### config.mk
export PLATFORM = asap7
export DESIGN_NAME = uart_rx_fsm_flat
export DESIGN_NICKNAME = d
export VERILOG_FILES = /design/src/rtl/uart_rx_pkg.sv /design/src/rtl/uart_rx_fsm_if.sv /design/src/rtl/uart_rx_fsm.sv /design/src/flat_wrapper.sv
export SDC_FILE = /design/constraint.sdc
export NUM_CORES = 1
export LEC_CHECK = 0
export BUFFER_PORTS_ARGS = -buffer_cell BUFx2_ASAP7_75t_R
export CAP_MARGIN = 20
export CORE_UTILIZATION = 52
export CORNER = BC
export CTS_CLUSTER_DIAMETER = 25
export DETAILED_ROUTE_END_ITERATION = 10
export HOLD_SLACK_MARGIN = 15.0
export PLACE_DENSITY_LB_ADDON = 0.12
export SLEW_MARGIN = 25
export SYNTH_ARGS = -nofsm -noshare
export SYNTH_HDL_FRONTEND = slang
export SYNTH_SLANG_ARGS = --single-unit
### constraint.sdc
# times in ps, capacitances in fF
create_clock -name CLK -period 260 [get_ports CLK]
set_clock_uncertainty 5 [all_clocks]
set_input_delay 52 -clock CLK [delete_from_list [all_inputs] [get_ports CLK]]
set_output_delay 52 -clock CLK [all_outputs]
set_load 2 [all_outputs]
### src/rtl/uart_rx_pkg.sv
`default_nettype none
// ============================================================================
// Module   : uart_rx_pkg
// Purpose  : Shared UART receiver types, constants and the mid-bit check helper.
// Revision : 1.0 - initial release
// ============================================================================
package uart_rx_pkg;

    localparam int PRESCALE_MIN = 8;

    typedef enum logic [2:0] {
        ST_IDLE   = 3'd0,
        ST_START  = 3'd1,
        ST_DATA   = 3'd2,
        ST_PARITY = 3'd3,
        ST_STOP   = 3'd4
    } state_t;

    // Check point sits after three samples centred on Prescale/2.
    function automatic logic [5:0] chk_edge(input logic [5:0] prescale);
        return (prescale >> 1) + 6'd1;
    endfunction

endpackage
`default_nettype wire

### src/rtl/uart_rx_fsm_if.sv
`default_nettype none
// ============================================================================
// Module   : uart_rx_fsm_if
// Purpose  : Line, counter and checker/deserializer signals of the RX sequencer.
// Revision : 1.0 - initial release
// ============================================================================
interface uart_rx_fsm_if #(
    parameter int DATA_WIDTH = 8
);
    logic                          RX_IN;
    logic                          PAR_EN;
    logic [5:0]                    Prescale;
    logic [5:0]                    edge_cnt;
    logic [$clog2(DATA_WIDTH):0]   bit_cnt;
    logic                          strt_glitch;
    logic                          par_err;
    logic                          stp_err;
    logic                          cnt_enable;
    logic                          dat_samp_en;
    logic                          deser_en;
    logic                          strt_chk_en;
    logic                          par_chk_en;
    logic                          stp_chk_en;
    logic                          data_valid;
    logic                          rx_err;
    logic                          break_det;

    modport master (
        input  RX_IN, PAR_EN, Prescale, edge_cnt, bit_cnt,
               strt_glitch, par_err, stp_err,
        output cnt_enable, dat_samp_en, deser_en, strt_chk_en,
               par_chk_en, stp_chk_en, data_valid, rx_err, break_det
    );

    modport slave (
        output RX_IN, PAR_EN, Prescale, edge_cnt, bit_cnt,
               strt_glitch, par_err, stp_err,
        input  cnt_enable, dat_samp_en, deser_en, strt_chk_en,
               par_chk_en, stp_chk_en, data_valid, rx_err, break_det
    );

endinterface
`default_nettype wire

### src/rtl/uart_rx_fsm.sv
`default_nettype none
// ============================================================================
// Module   : uart_rx_fsm
// Purpose  : UART receive sequencer (IDLE/START/DATA/PARITY/STOP) driving the
//            counter, sampler, deserializer and checker strobes.
// Options  : UART_RX_BREAK_DET_EN - all-zero frame with stop error reports break_det.
// Revision : 1.0 - initial release
// ============================================================================
module uart_rx_fsm
    import uart_rx_pkg::*;
#(
    parameter int DATA_WIDTH = 8
) (
    input  wire logic      CLK,
    input  wire logic      RST,
    uart_rx_fsm_if.master  bus
);

    localparam int BCW = $clog2(DATA_WIDTH) + 1;
    localparam logic [BCW-1:0] c_last_bit = BCW'(DATA_WIDTH);

    state_t      r_state;
    state_t      w_state_nxt;
    logic [1:0]  r_rst_sr;
    logic        r_par_en;
    logic        r_par_err;
    logic        r_data_valid;
    logic        r_rx_err;
    logic        w_rdy;
    logic        w_chk;
    logic        w_end;
    logic        w_cnt_en;
    logic        w_deser;
    logic        w_strt_chk;
    logic        w_par_chk;
    logic        w_stp_chk;
    logic        w_brk_hit;

    // Outputs stay quiet through reset and the first cycle after release.
    assign w_rdy = r_rst_sr[1];
    assign w_chk = (bus.edge_cnt == chk_edge(bus.Prescale));
    assign w_end = (bus.edge_cnt == (bus.Prescale - 6'd1));

    always_ff @(posedge CLK or negedge RST) begin
        if (!RST) begin
            r_state      <= ST_IDLE;
            r_rst_sr     <= 2'b00;
            r_par_en     <= 1'b0;
            r_par_err    <= 1'b0;
            r_data_valid <= 1'b0;
            r_rx_err     <= 1'b0;
        end else begin
            r_state      <= w_state_nxt;
            r_rst_sr     <= {r_rst_sr[0], 1'b1};
            if (r_state == ST_IDLE) begin
                r_par_en  <= bus.PAR_EN;
                r_par_err <= 1'b0;
            end else if (w_par_chk) begin
                r_par_err <= bus.par_err;
            end
            r_data_valid <= w_stp_chk && !bus.stp_err && !r_par_err;
            r_rx_err     <= w_stp_chk && (bus.stp_err || r_par_err) && !w_brk_hit;
        end
    end

    always_comb begin
        w_state_nxt = r_state;
        w_cnt_en    = 1'b0;
        w_deser     = 1'b0;
        w_strt_chk  = 1'b0;
        w_par_chk   = 1'b0;
        w_stp_chk   = 1'b0;
        unique case (r_state)
            ST_IDLE: begin
                if (w_rdy && !bus.RX_IN) begin
                    w_cnt_en    = 1'b1;
                    w_state_nxt = ST_START;
                end
            end
            ST_START: begin
                w_cnt_en   = 1'b1;
                w_strt_chk = w_chk;
                if (w_chk && bus.strt_glitch) begin
                    w_state_nxt = ST_IDLE;
                end else if (w_end) begin
                    w_state_nxt = ST_DATA;
                end
            end
            ST_DATA: begin
                w_cnt_en = 1'b1;
                w_deser  = w_chk;
                if (w_end && (bus.bit_cnt == c_last_bit)) begin
                    w_state_nxt = r_par_en ? ST_PARITY : ST_STOP;
                end
            end
            ST_PARITY: begin
                w_cnt_en  = 1'b1;
                w_par_chk = w_chk;
                if (w_end) begin
                    w_state_nxt = ST_STOP;
                end
            end
            ST_STOP: begin
                w_cnt_en  = 1'b1;
                w_stp_chk = w_chk;
                // Leave at the check point: half a bit of slack for the next start edge.
                if (w_chk) begin
                    w_state_nxt = ST_IDLE;
                end
            end
            default: begin
                w_state_nxt = ST_IDLE;
            end
        endcase
    end

`ifdef UART_RX_BREAK_DET_EN
    logic r_all_zero;
    logic r_break_det;

    always_ff @(posedge CLK or negedge RST) begin
        if (!RST) begin
            r_all_zero  <= 1'b0;
            r_break_det <= 1'b0;
        end else begin
            if (r_state == ST_IDLE) begin
                r_all_zero <= 1'b1;
            end else if (w_deser) begin
                r_all_zero <= r_all_zero & ~bus.RX_IN;
            end
            r_break_det <= w_stp_chk && w_brk_hit;
        end
    end

    assign w_brk_hit     = r_all_zero & bus.stp_err;
    assign bus.break_det = r_break_det;
`else
    assign w_brk_hit     = 1'b0;
    assign bus.break_det = 1'b0;
`endif

    assign bus.cnt_enable  = w_cnt_en;
    assign bus.dat_samp_en = w_cnt_en;
    assign bus.deser_en    = w_deser;
    assign bus.strt_chk_en = w_strt_chk;
    assign bus.par_chk_en  = w_par_chk;
    assign bus.stp_chk_en  = w_stp_chk;
    assign bus.data_valid  = r_data_valid;
    assign bus.rx_err      = r_rx_err;

endmodule
`default_nettype wire

### src/flat_wrapper.sv
// flat-port wrapper written by rule: the top's interface ports become plain ports
module uart_rx_fsm_flat import uart_rx_pkg::*;
#(
    parameter int DATA_WIDTH = 8
)
  (CLK, RST, bus_RX_IN, bus_PAR_EN, bus_Prescale, bus_edge_cnt, bus_bit_cnt, bus_strt_glitch, bus_par_err, bus_stp_err, bus_cnt_enable, bus_dat_samp_en, bus_deser_en, bus_strt_chk_en, bus_par_chk_en, bus_stp_chk_en, bus_data_valid, bus_rx_err, bus_break_det);
  uart_rx_fsm_if #(.DATA_WIDTH(DATA_WIDTH)) bus_i ();
  input  wire logic CLK;
  input  wire logic RST;
  input wire logic [$bits(bus_i.RX_IN)-1:0] bus_RX_IN;
  input wire logic [$bits(bus_i.PAR_EN)-1:0] bus_PAR_EN;
  input wire logic [$bits(bus_i.Prescale)-1:0] bus_Prescale;
  input wire logic [$bits(bus_i.edge_cnt)-1:0] bus_edge_cnt;
  input wire logic [$bits(bus_i.bit_cnt)-1:0] bus_bit_cnt;
  input wire logic [$bits(bus_i.strt_glitch)-1:0] bus_strt_glitch;
  input wire logic [$bits(bus_i.par_err)-1:0] bus_par_err;
  input wire logic [$bits(bus_i.stp_err)-1:0] bus_stp_err;
  output wire logic [$bits(bus_i.cnt_enable)-1:0] bus_cnt_enable;
  output wire logic [$bits(bus_i.dat_samp_en)-1:0] bus_dat_samp_en;
  output wire logic [$bits(bus_i.deser_en)-1:0] bus_deser_en;
  output wire logic [$bits(bus_i.strt_chk_en)-1:0] bus_strt_chk_en;
  output wire logic [$bits(bus_i.par_chk_en)-1:0] bus_par_chk_en;
  output wire logic [$bits(bus_i.stp_chk_en)-1:0] bus_stp_chk_en;
  output wire logic [$bits(bus_i.data_valid)-1:0] bus_data_valid;
  output wire logic [$bits(bus_i.rx_err)-1:0] bus_rx_err;
  output wire logic [$bits(bus_i.break_det)-1:0] bus_break_det;
  assign bus_i.RX_IN = bus_RX_IN;
  assign bus_i.PAR_EN = bus_PAR_EN;
  assign bus_i.Prescale = bus_Prescale;
  assign bus_i.edge_cnt = bus_edge_cnt;
  assign bus_i.bit_cnt = bus_bit_cnt;
  assign bus_i.strt_glitch = bus_strt_glitch;
  assign bus_i.par_err = bus_par_err;
  assign bus_i.stp_err = bus_stp_err;
  assign bus_cnt_enable = bus_i.cnt_enable;
  assign bus_dat_samp_en = bus_i.dat_samp_en;
  assign bus_deser_en = bus_i.deser_en;
  assign bus_strt_chk_en = bus_i.strt_chk_en;
  assign bus_par_chk_en = bus_i.par_chk_en;
  assign bus_stp_chk_en = bus_i.stp_chk_en;
  assign bus_data_valid = bus_i.data_valid;
  assign bus_rx_err = bus_i.rx_err;
  assign bus_break_det = bus_i.break_det;
  uart_rx_fsm #(.DATA_WIDTH(DATA_WIDTH)) u_core (.CLK(CLK), .RST(RST), .bus(bus_i));
endmodule
== Word level (Yosys, flattened, before mapping) ==
Index checks and enable logic that the tools add are counted.

* Flip-flop bits (word level): 9
* Output and inout port bits: 9
* Logic and storage cells: 50

* Reduce and logical (&&, ||, !) cells: 14
* Add/subtract/negate cells: 2
* Equal/unequal tests: 12
* Muxes and demuxes: 16

{| class="wikitable"
|+ Operators by type and width
! operator !! number
|-
| $mux W3 || 7
|-
| $pmux W3 S5 || 1
|-
| $eq A6 B6 Y1 || 2
|-
| $mux W1 || 7
|-
| $add A5 B1 Y6 const B || 1
|-
| $eq A3 B2 Y1 const B || 2
|-
| $logic_and A1 B1 Y1 || 6
|-
| $ne A2 B1 Y1 const B || 3
|-
| $sub A6 B1 Y6 const B || 1
|-
| $reduce_and A5 Y1 || 1
|-
| $eq A4 B4 Y1 const B || 1
|-
| $reduce_or A4 Y1 || 1
|-
| $eq A3 B1 Y1 const B || 1
|-
| $eq A3 B3 Y1 const B || 1
|-
| $logic_not A1 Y1 || 3
|-
| $logic_not A3 Y1 || 1
|-
| $ne A3 B1 Y1 const B || 1
|-
| $ne A2 B2 Y1 const B || 1
|-
| $pmux W1 S2 || 1
|-
| $reduce_bool A2 Y1 || 1
|-
| $logic_or A1 B1 Y1 || 1
|}

== Longest topological paths before layout ==
Gate-level depths: netlist of run 1.

* Depth in word-level cells: 5
* Mapped depth: 9
* Depth with buffers taken out: 7

== Least setup slack after synthesis of run 1 ==
No wires, ideal clock.

* Path type: input to output
* Start: in bus_Prescale[1]
* End: out bus_par_chk_en
* Stages: 7
* Setup slack: 17.2 ps
* Required time: 203.0 ps
* Arrival: 185.8 ps
* Cells stage by stage: BUFx6f > AND4x1 > OA21x2 > AO21x1 > AND4x1 > BUFx6f > AND4x2

* Word-level cells in the longest chain between the ends: 3

{| class="wikitable"
|+ RTL lines
! item !! line !! text
|-
| from (decl) || flat_wrapper.sv:12 || <nowiki>input wire logic [$bits(bus_i.Prescale)-1:0] bus_Prescale;</nowiki>
|-
| $add A5 B1 Y6 || uart_rx_pkg.sv:21 || <nowiki>return (prescale >> 1) + 6'd1;</nowiki>
|-
| $eq A6 B6 Y1 || uart_rx_fsm.sv:41 || <nowiki>assign w_chk = (bus.edge_cnt == chk_edge(bus.Prescale));</nowiki>
|-
| $mux W1 || uart_rx_fsm.sv:73 || <nowiki>unique case (r_state)</nowiki>
|-
| to (decl) || flat_wrapper.sv:22 || <nowiki>output wire logic [$bits(bus_i.par_chk_en)-1:0] bus_par_chk_en;</nowiki>
|}

No other way between the ends.

== Worst setup path after layout of run 1 ==
* Start: in bus_Prescale[2]
* End: out bus_par_chk_en

Same word-level chain as after synthesis.

==> results of run 1 <==
## kinds of logic (layout without fill, tap and decap cells)
kind of cell / after synthesis / after routing / synth area share [%]
simple gates: 34 / 34 / 24.3
compound gates: 30 / 30 / 27.0
buf+inv: 27 / 64 / 13.1
flops: 9 / 9 / 25.4
xor+xnor: 8 / 8 / 9.64
other cells: 2 / 11 / 0.650
## worst max-delay path by stage
| stage | end | slack, ps | cells after the start |
|---|---|---|---|
| 4_1_cts | bus_strt_chk_en | 2 | 9 |
| 2_1_floorplan | bus_par_chk_en | 17 | 7 |
| 6_report | bus_par_chk_en | 2 | 7 |
| 5_1_grt | bus_strt_chk_en | -1 | 9 |
| 3_5_place_dp | bus_strt_chk_en | -5 | 9 |
| 3_3_place_gp | bus_strt_chk_en | -3 | 9 |
## critical path, delay by kind of cell
kind	cells	cell delay, ps
buffers and inverters	2	33
AND/OR/NAND/NOR	3	77
AO/OA/AOI/OAI	2	37
## power by group through the flow
stage                     logic, mW  registers (mW)  clock network (mW)
after floorplan               0.160          0.0709                   0
after detailed placement      0.177          0.0841                   0
final                         0.180          0.0839              0.0603
after CTS                     0.178          0.0836              0.0606
after global placement        0.175          0.0837                   0
after global routing          0.188          0.0851              0.0625
## registers in the layout, indices dropped and copies added, names as in the netlist
name	count
u_core.r_state	3
u_core.r_rst_sr	2
u_core.bus.data_valid	1
u_core.bus.rx_err	1
u_core.r_par_en	1
u_core.r_par_err	1
## final cells by class
cell class / count / area [um^2] / share of cell area [%]
Multi-Input combinational cell: 72 / 8.21 / 46.4
Sequential cell: 9 / 3.41 / 19.3
Timing Repair Buffer: 41 / 3.21 / 18.1
Tap cell: 36 / 1.05 / 5.93
Inverter: 19 / 0.889 / 5.02
Tie cell: 11 / 0.481 / 2.72
Clock buffer: 4 / 0.452 / 2.55
## layer usage
layer / track usage [%] / up-vias / share of wire (%)
M7: 0 / - / 0
M6: 0 / 0 / 0
M5: 3.33 / 0 / 6.3
M4: 3.09 / 20 / 9.3
M3: 16.3 / 73 / 53
M2: 11.4 / 603 / 31
M1: - / 454 / -
## repair_timing
action                                  in CTS  in global routing
gates resized for setup                      2                  0
endpoints found under the setup margin       3                  3
hold buffers                                 1                  0
setup buffers                                0                  2
pin swaps                                    1                  4
hold endpoints to repair                     6                  0
## cells in the final DEF (no fill, tap or decap), drive strengths merged
cell | netlist | routed
BUF | 8 | 45
INV | 19 | 19
TIEHI | 1 | 10
DFFASRHQN | 9 | 9
AO21 | 7 | 7
NOR2 | 7 | 7
XNOR2 | 7 | 7
AND4 | 6 | 6
OA21 | 5 | 5
NAND2 | 5 | 5
OR3 | 5 | 5
OA211 | 4 | 4
AND3 | 3 | 3
AO32 | 3 | 3
OR4 | 3 | 3
AOI22 | 2 | 2
AND2 | 2 | 2
OAI21 | 2 | 2
AOI21 | 2 | 2
XOR2 | 1 | 1
NAND3 | 1 | 1
OR2 | 1 | 1
NOR3 | 1 | 1
AO31 | 1 | 1
OAI22 | 1 | 1
AO211 | 1 | 1
AOI211 | 1 | 1
OA22 | 1 | 1
TIELO | 1 | 1
## stage by stage
stage          TNS [ps]  instances  cell area [um^2]
2_1_floorplan         0        119              13.9
3_3_place_gp      -7.99        185              17.0
3_5_place_dp      -13.8        185              17.0
4_1_cts               0        190              17.5
5_1_grt           -2.02        192              17.7
6_report              0        192              17.7
==> metrics.md, run 1 <==
| Metric | Value |
|---|---|
| Gr usage total | `7.04%` |
| Most frequent CP cell | `AND4x2` |
| Dominant cell by count in the synthesized netlist | `INVx1` |
| Critical path fanouts, max | `8` |
| Crit start category | `input pin` |
| Fmax | `3.87 GHz` |
| Drt wl/cell | `1.40 um` |
| Post-Syn Instances | `110` |
| Die boundary height | `7.09 um` |
| Fin. max-slew vios | `0` |
| Cell-by-cell trace of the critical path | `BUFx3 -> AND3x1 -> AO32x1 -> AOI22x1 -> AND4x2 -> AND4x2 -> BUFx2` |
| PnR worst setup slack | `1.93 ps` |
| Minimum clock period after layout | `258 ps` |
| P_leak | `9.59 nW` |
| Clock latency on the worst-skew pair | `29 ps` |
| Crit path DAT | `201 ps` |
| Synth top cells by count | `INVx1 (17), DFFASRHQNx1 (9), AO21x1 (7), NOR2x1 (7), XNOR2x2 (6)` |
| Rel. slew slack | `82.9%` |
| Die W | `7.09 um` |
| Antenna cells | `0` |
| Netlist area before placement | `13.5 um^2` |
| Sequential area share after synthesis | `25.4%` |
| Nets | `180` |
| CTS H-tree lvls | `1` |
| Vias in the first global route | `1182` |
| IO Port Bufs | `30` |
| PwrDens | `18300 nW/um^2` |
| Post-DR vias/cell | `5.99` |
| Grt total ovfl | `0` |
| R2R setup slack | `72 ps` |
| Area growth syn-to-layout | `31.5%` |
| Reg power frac | `25.9%` |
| M2 WL | `82 um` |
| Ys flop type | `DFFASRHQNx1` |
| Number of remaining DRC errors | `0` |
| M4 wire len | `25 um` |
| Final Util | `72.5%` |
| Worst-path clk slew | `14 ps` |
| Count of cell types in the netlist | `34` |
| Sw frac | `40.0%` |
| Sw power | `0.130 mW` |
| Crit end category | `primary output` |
| Starting density of the core | `55.1%` |
| Max Cap Viol | `0` |
| Detail Route Antenna Nets | `0` |
| Setup Viol. Count Final | `0` |
| CTS tree | `done` |
| Proportion of layout cells with a drive suffix above 1 | `45.5%` |
| I/O pins | `32` |
| CP required | `203 ps` |
| Crit-path max cell delay | `32 ps` |
| Crit Reg-Reg Startpoint | `u_core.r_state[2]` |
| First-pass GRT wire length | `457 um` |
| Final period utilization | `99.3%` |
| Area contributors post-synth | `DFFASRHQNx1 (25%), XNOR2x2 (7.2%), INVx1 (5.5%)` |
| Starting DRC count in detailed routing | `19` |
| Crit path kind | `in -> out` |
| HP Class | `in -> async` |
| Place WS | `-5.11 ps` |
| Avg Cell Area, Syn | `0.122 um^2` |
| Hold WS | `26.7 ps` |
| Root buf cell | `BUFx2` |
| Max Buffers Root-to-Sink | `2` |
| CP max-delay cell | `AND4x2` |
| Worst-case reg-to-reg path depth | `6` |
| Die area | `50.2 um^2` |
| FP Rows | `18` |
| Post-synth top area cell | `DFFASRHQNx1` |
| Asr flop ratio synth | `100%` |
| Post-synth top area share | `25.4%` |
| Crit path from | `bus_Prescale[2]` |
| Number of fill cells in the layout | `134` |
| Clock net sink count | `9` |
| Int Pwr | `0.194 mW` |
| Largest net degree at the start of global routing | `10` |
| Clock network power share | `18.6%` |
| CORE AREA | `24.4 um^2` |
| DR WL M3 | `142 um` |
| Worst Max-Slew Pin Slew | `54.7 ps` |
| GPL Wtd Cong | `0.494` |
| Via count | `1150` |
| Final wirelength | `268 um` |
| Combinational power share | `55.5%` |
| Yosys warnings | `1` |
| Reg2reg end | `u_core.r_state[1]` |
| Total CTS buffers | `3` |
| DRT Pass-1 Iters | `2` |
| Tot Pwr | `0.324 mW` |
| Status | `completed` |
| Maximum VDD drop | `0.00862 V` |
| Yosys reg bits | `9` |
| Post-detail-place hpwl | `230 um` |
| Final Hold Vio Count | `0` |
No activity file was read; power rests on OpenSTA's default activity.
==> inputs of run 2 (changes only) <==
CELL_PAD_IN_SITES_DETAIL_PLACEMENT = 0   (was default)
CELL_PAD_IN_SITES_GLOBAL_PLACEMENT = 1   (was default)
CORE_MARGIN = 3   (was default)
CORE_UTILIZATION = 39   (was 52)
==> run 2 against run 1 <==
First-iteration DRC count decreased by 47%. Core utilization down 17 points. Critical path type unchanged. Worst hold slack lost 11 ps.
==> metrics.md, run 2 (synthesis results as in run 1) <==
| Metric | Value |
|---|---|
| Status | `completed` |
| Setup Viol. Count Final | `0` |
| First-pass GRT wire length | `487 um` |
| DR WL M3 | `111 um` |
| GPL Wtd Cong | `0.480` |
| Clock latency on the worst-skew pair | `28 ps` |
| Worst Max-Slew Pin Slew | `55.3 ps` |
| Crit path kind | `in -> out` |
| Largest regs | `u_core.r_state (3), u_core.r_rst_sr (2)` |
| Die W | `11.9 um` |
| CTS tree | `done` |
| CP required | `203 ps` |
| Setup_tns | `0 ps` |
| Crit path DAT | `198 ps` |
| M4 wire len | `40 um` |
| HP Class | `in -> async` |
| Die boundary height | `11.9 um` |
| Vias in the first global route | `1076` |
| CP endpoint | `bus_par_chk_en` |
| Number of fill cells in the layout | `187` |
| Starting DRC count in detailed routing | `10` |
| Final period utilization | `98.0%` |
| Worst-path clk slew | `13 ps` |
| Final wirelength | `314 um` |
| M2 WL | `120 um` |
| Multi-input gate area | `8.19 um^2` |
| DRT Pass-1 Iters | `2` |
| Area growth syn-to-layout | `29.6%` |
| Largest net degree at the start of global routing | `10` |
| Fin. max-slew vios | `0` |
| Hold WS | `15.5 ps` |
| Max Buffers Root-to-Sink | `2` |
| I/O pins | `32` |
| Final Hold Vio Count | `0` |
| Grt total ovfl | `0` |
| Total CTS buffers | `3` |
| Commonest non-fill, non-tap cell in the layout | `BUFx2` |
| Hold-fix buffers, CTS | `0` |
| Largest Register | `u_core.r_state` |
| P_leak | `9.37 nW` |
| PwrDens | `16800 nW/um^2` |
| Root buf cell | `BUFx2` |
| Drt wl/cell | `1.63 um` |
| Crit path from | `bus_Prescale[2]` |
| Via count | `1056` |
| Sequential Area | `3.41 um^2` |
| Minimum clock period after layout | `255 ps` |
| Rel. slew slack | `82.7%` |
| Max Cap Viol | `0` |
| Critical path fanouts, max | `5` |
| Detail Route Antenna Nets | `0` |
| Nets | `177` |
| Die area | `141 um^2` |
| Number of remaining DRC errors | `0` |
| IO Port Bufs | `30` |
| Gr usage total | `2.78%` |
| RSZ-0062 raised after global routing | `false` |
| FP Rows | `20` |
| Antenna cells | `0` |
| Proportion of layout cells with a drive suffix above 1 | `43.8%` |
| R2R setup slack | `74 ps` |
| Post-detail-place hpwl | `284 um` |
| Largest register FFs | `3` |
| Maximum VDD drop | `0.0114 V` |
| Crit start category | `input pin` |
| DP Area | `17.0 um^2` |
| Reg2reg end | `u_core.r_state[1]` |
| Worst-case reg-to-reg path depth | `6` |
| Starting density of the core | `42.7%` |
| Crit Reg-Reg Startpoint | `u_core.r_state[2]` |
| Most frequent cells in the layout | `BUFx2 (30), INVx1 (17), BUFx3 (11)` |
| Crit end category | `primary output` |
| Clock net sink count | `9` |
| Post-DR vias/cell | `5.47` |
| CTS H-tree lvls | `1` |
| Fmax | `3.92 GHz` |
| Post-route cell area | `17.4 um^2` |
| CORE AREA | `31.5 um^2` |
-- run 2: cell types whose count changed in the layout (fill, tap and decap cells not counted) --
cell / delta
AND4x2: -1
BUFx12: -1
AND4x1: +1
BUFx3: +1
BUFx2: -3
-- run 2: how the worst min path moves through the flow --
stage                            end  slack [ps]  cells past startpoint
5_1_grt        u_core.bus.data_valid          16                      1
4_1_cts        u_core.bus.data_valid          16                      1
2_1_floorplan     u_core.r_rst_sr[1]          26                      1
3_5_place_dp      u_core.r_rst_sr[1]          26                      1
6_report           u_core.bus.rx_err          15                      1
3_3_place_gp      u_core.r_rst_sr[1]          26                      1
-- run 2: metrics by stage --
stage	util [%]	total power, mW	cells	setup slack [ps]
2_1_floorplan	-	0.231	119	17.2
3_3_place_gp	54.0	0.256	188	-0.0401
3_5_place_dp	54.0	0.256	188	-2.49
4_1_cts	55.2	0.294	193	0.950
5_1_grt	55.4	0.307	193	0.764
6_report	55.4	0.293	193	5.10
-- run 2: metal layers --
layer / vias up / global-route usage, % / share of wire [%]
M1: 449 / - / -
M2: 543 / 5.52 / 38
M3: 48 / 4.28 / 35
M4: 16 / 2.19 / 13
M5: 0 / 1.96 / 13
M6: 0 / 0 / 0
M7: - / 0 / 0
-- run 2: where the power goes --
group          switching (mW)  internal (mW)  total, mW
Clock                  0.0176         0.0203     0.0379
Combinational          0.0845         0.0871      0.172
Sequential             0.0223         0.0614     0.0837
Total                   0.124          0.169      0.293
-- run 2: timing repair --
item	CTS	global route
setup endpoints to repair	3	3
pin swaps	2	1
setup buffers	1	0
gates resized for setup	0	4
-- run 2: critical path: stages --
cell,delay (ps)
BUFx2,17
XNOR2x1,19
OR3x1,24
AOI22x1,11
AND4x1,29
AND4x2,28
BUFx3,15
-- run 2: layout make-up --
type                            count  area share [%]
Tap cell                           40            6.69
Tie cell                           11            2.76
Sequential cell                     9            19.6
Clock buffer                        4            1.67
Multi-Input combinational cell     72            47.0
Timing Repair Buffer               38            17.2
Inverter                           19            5.10
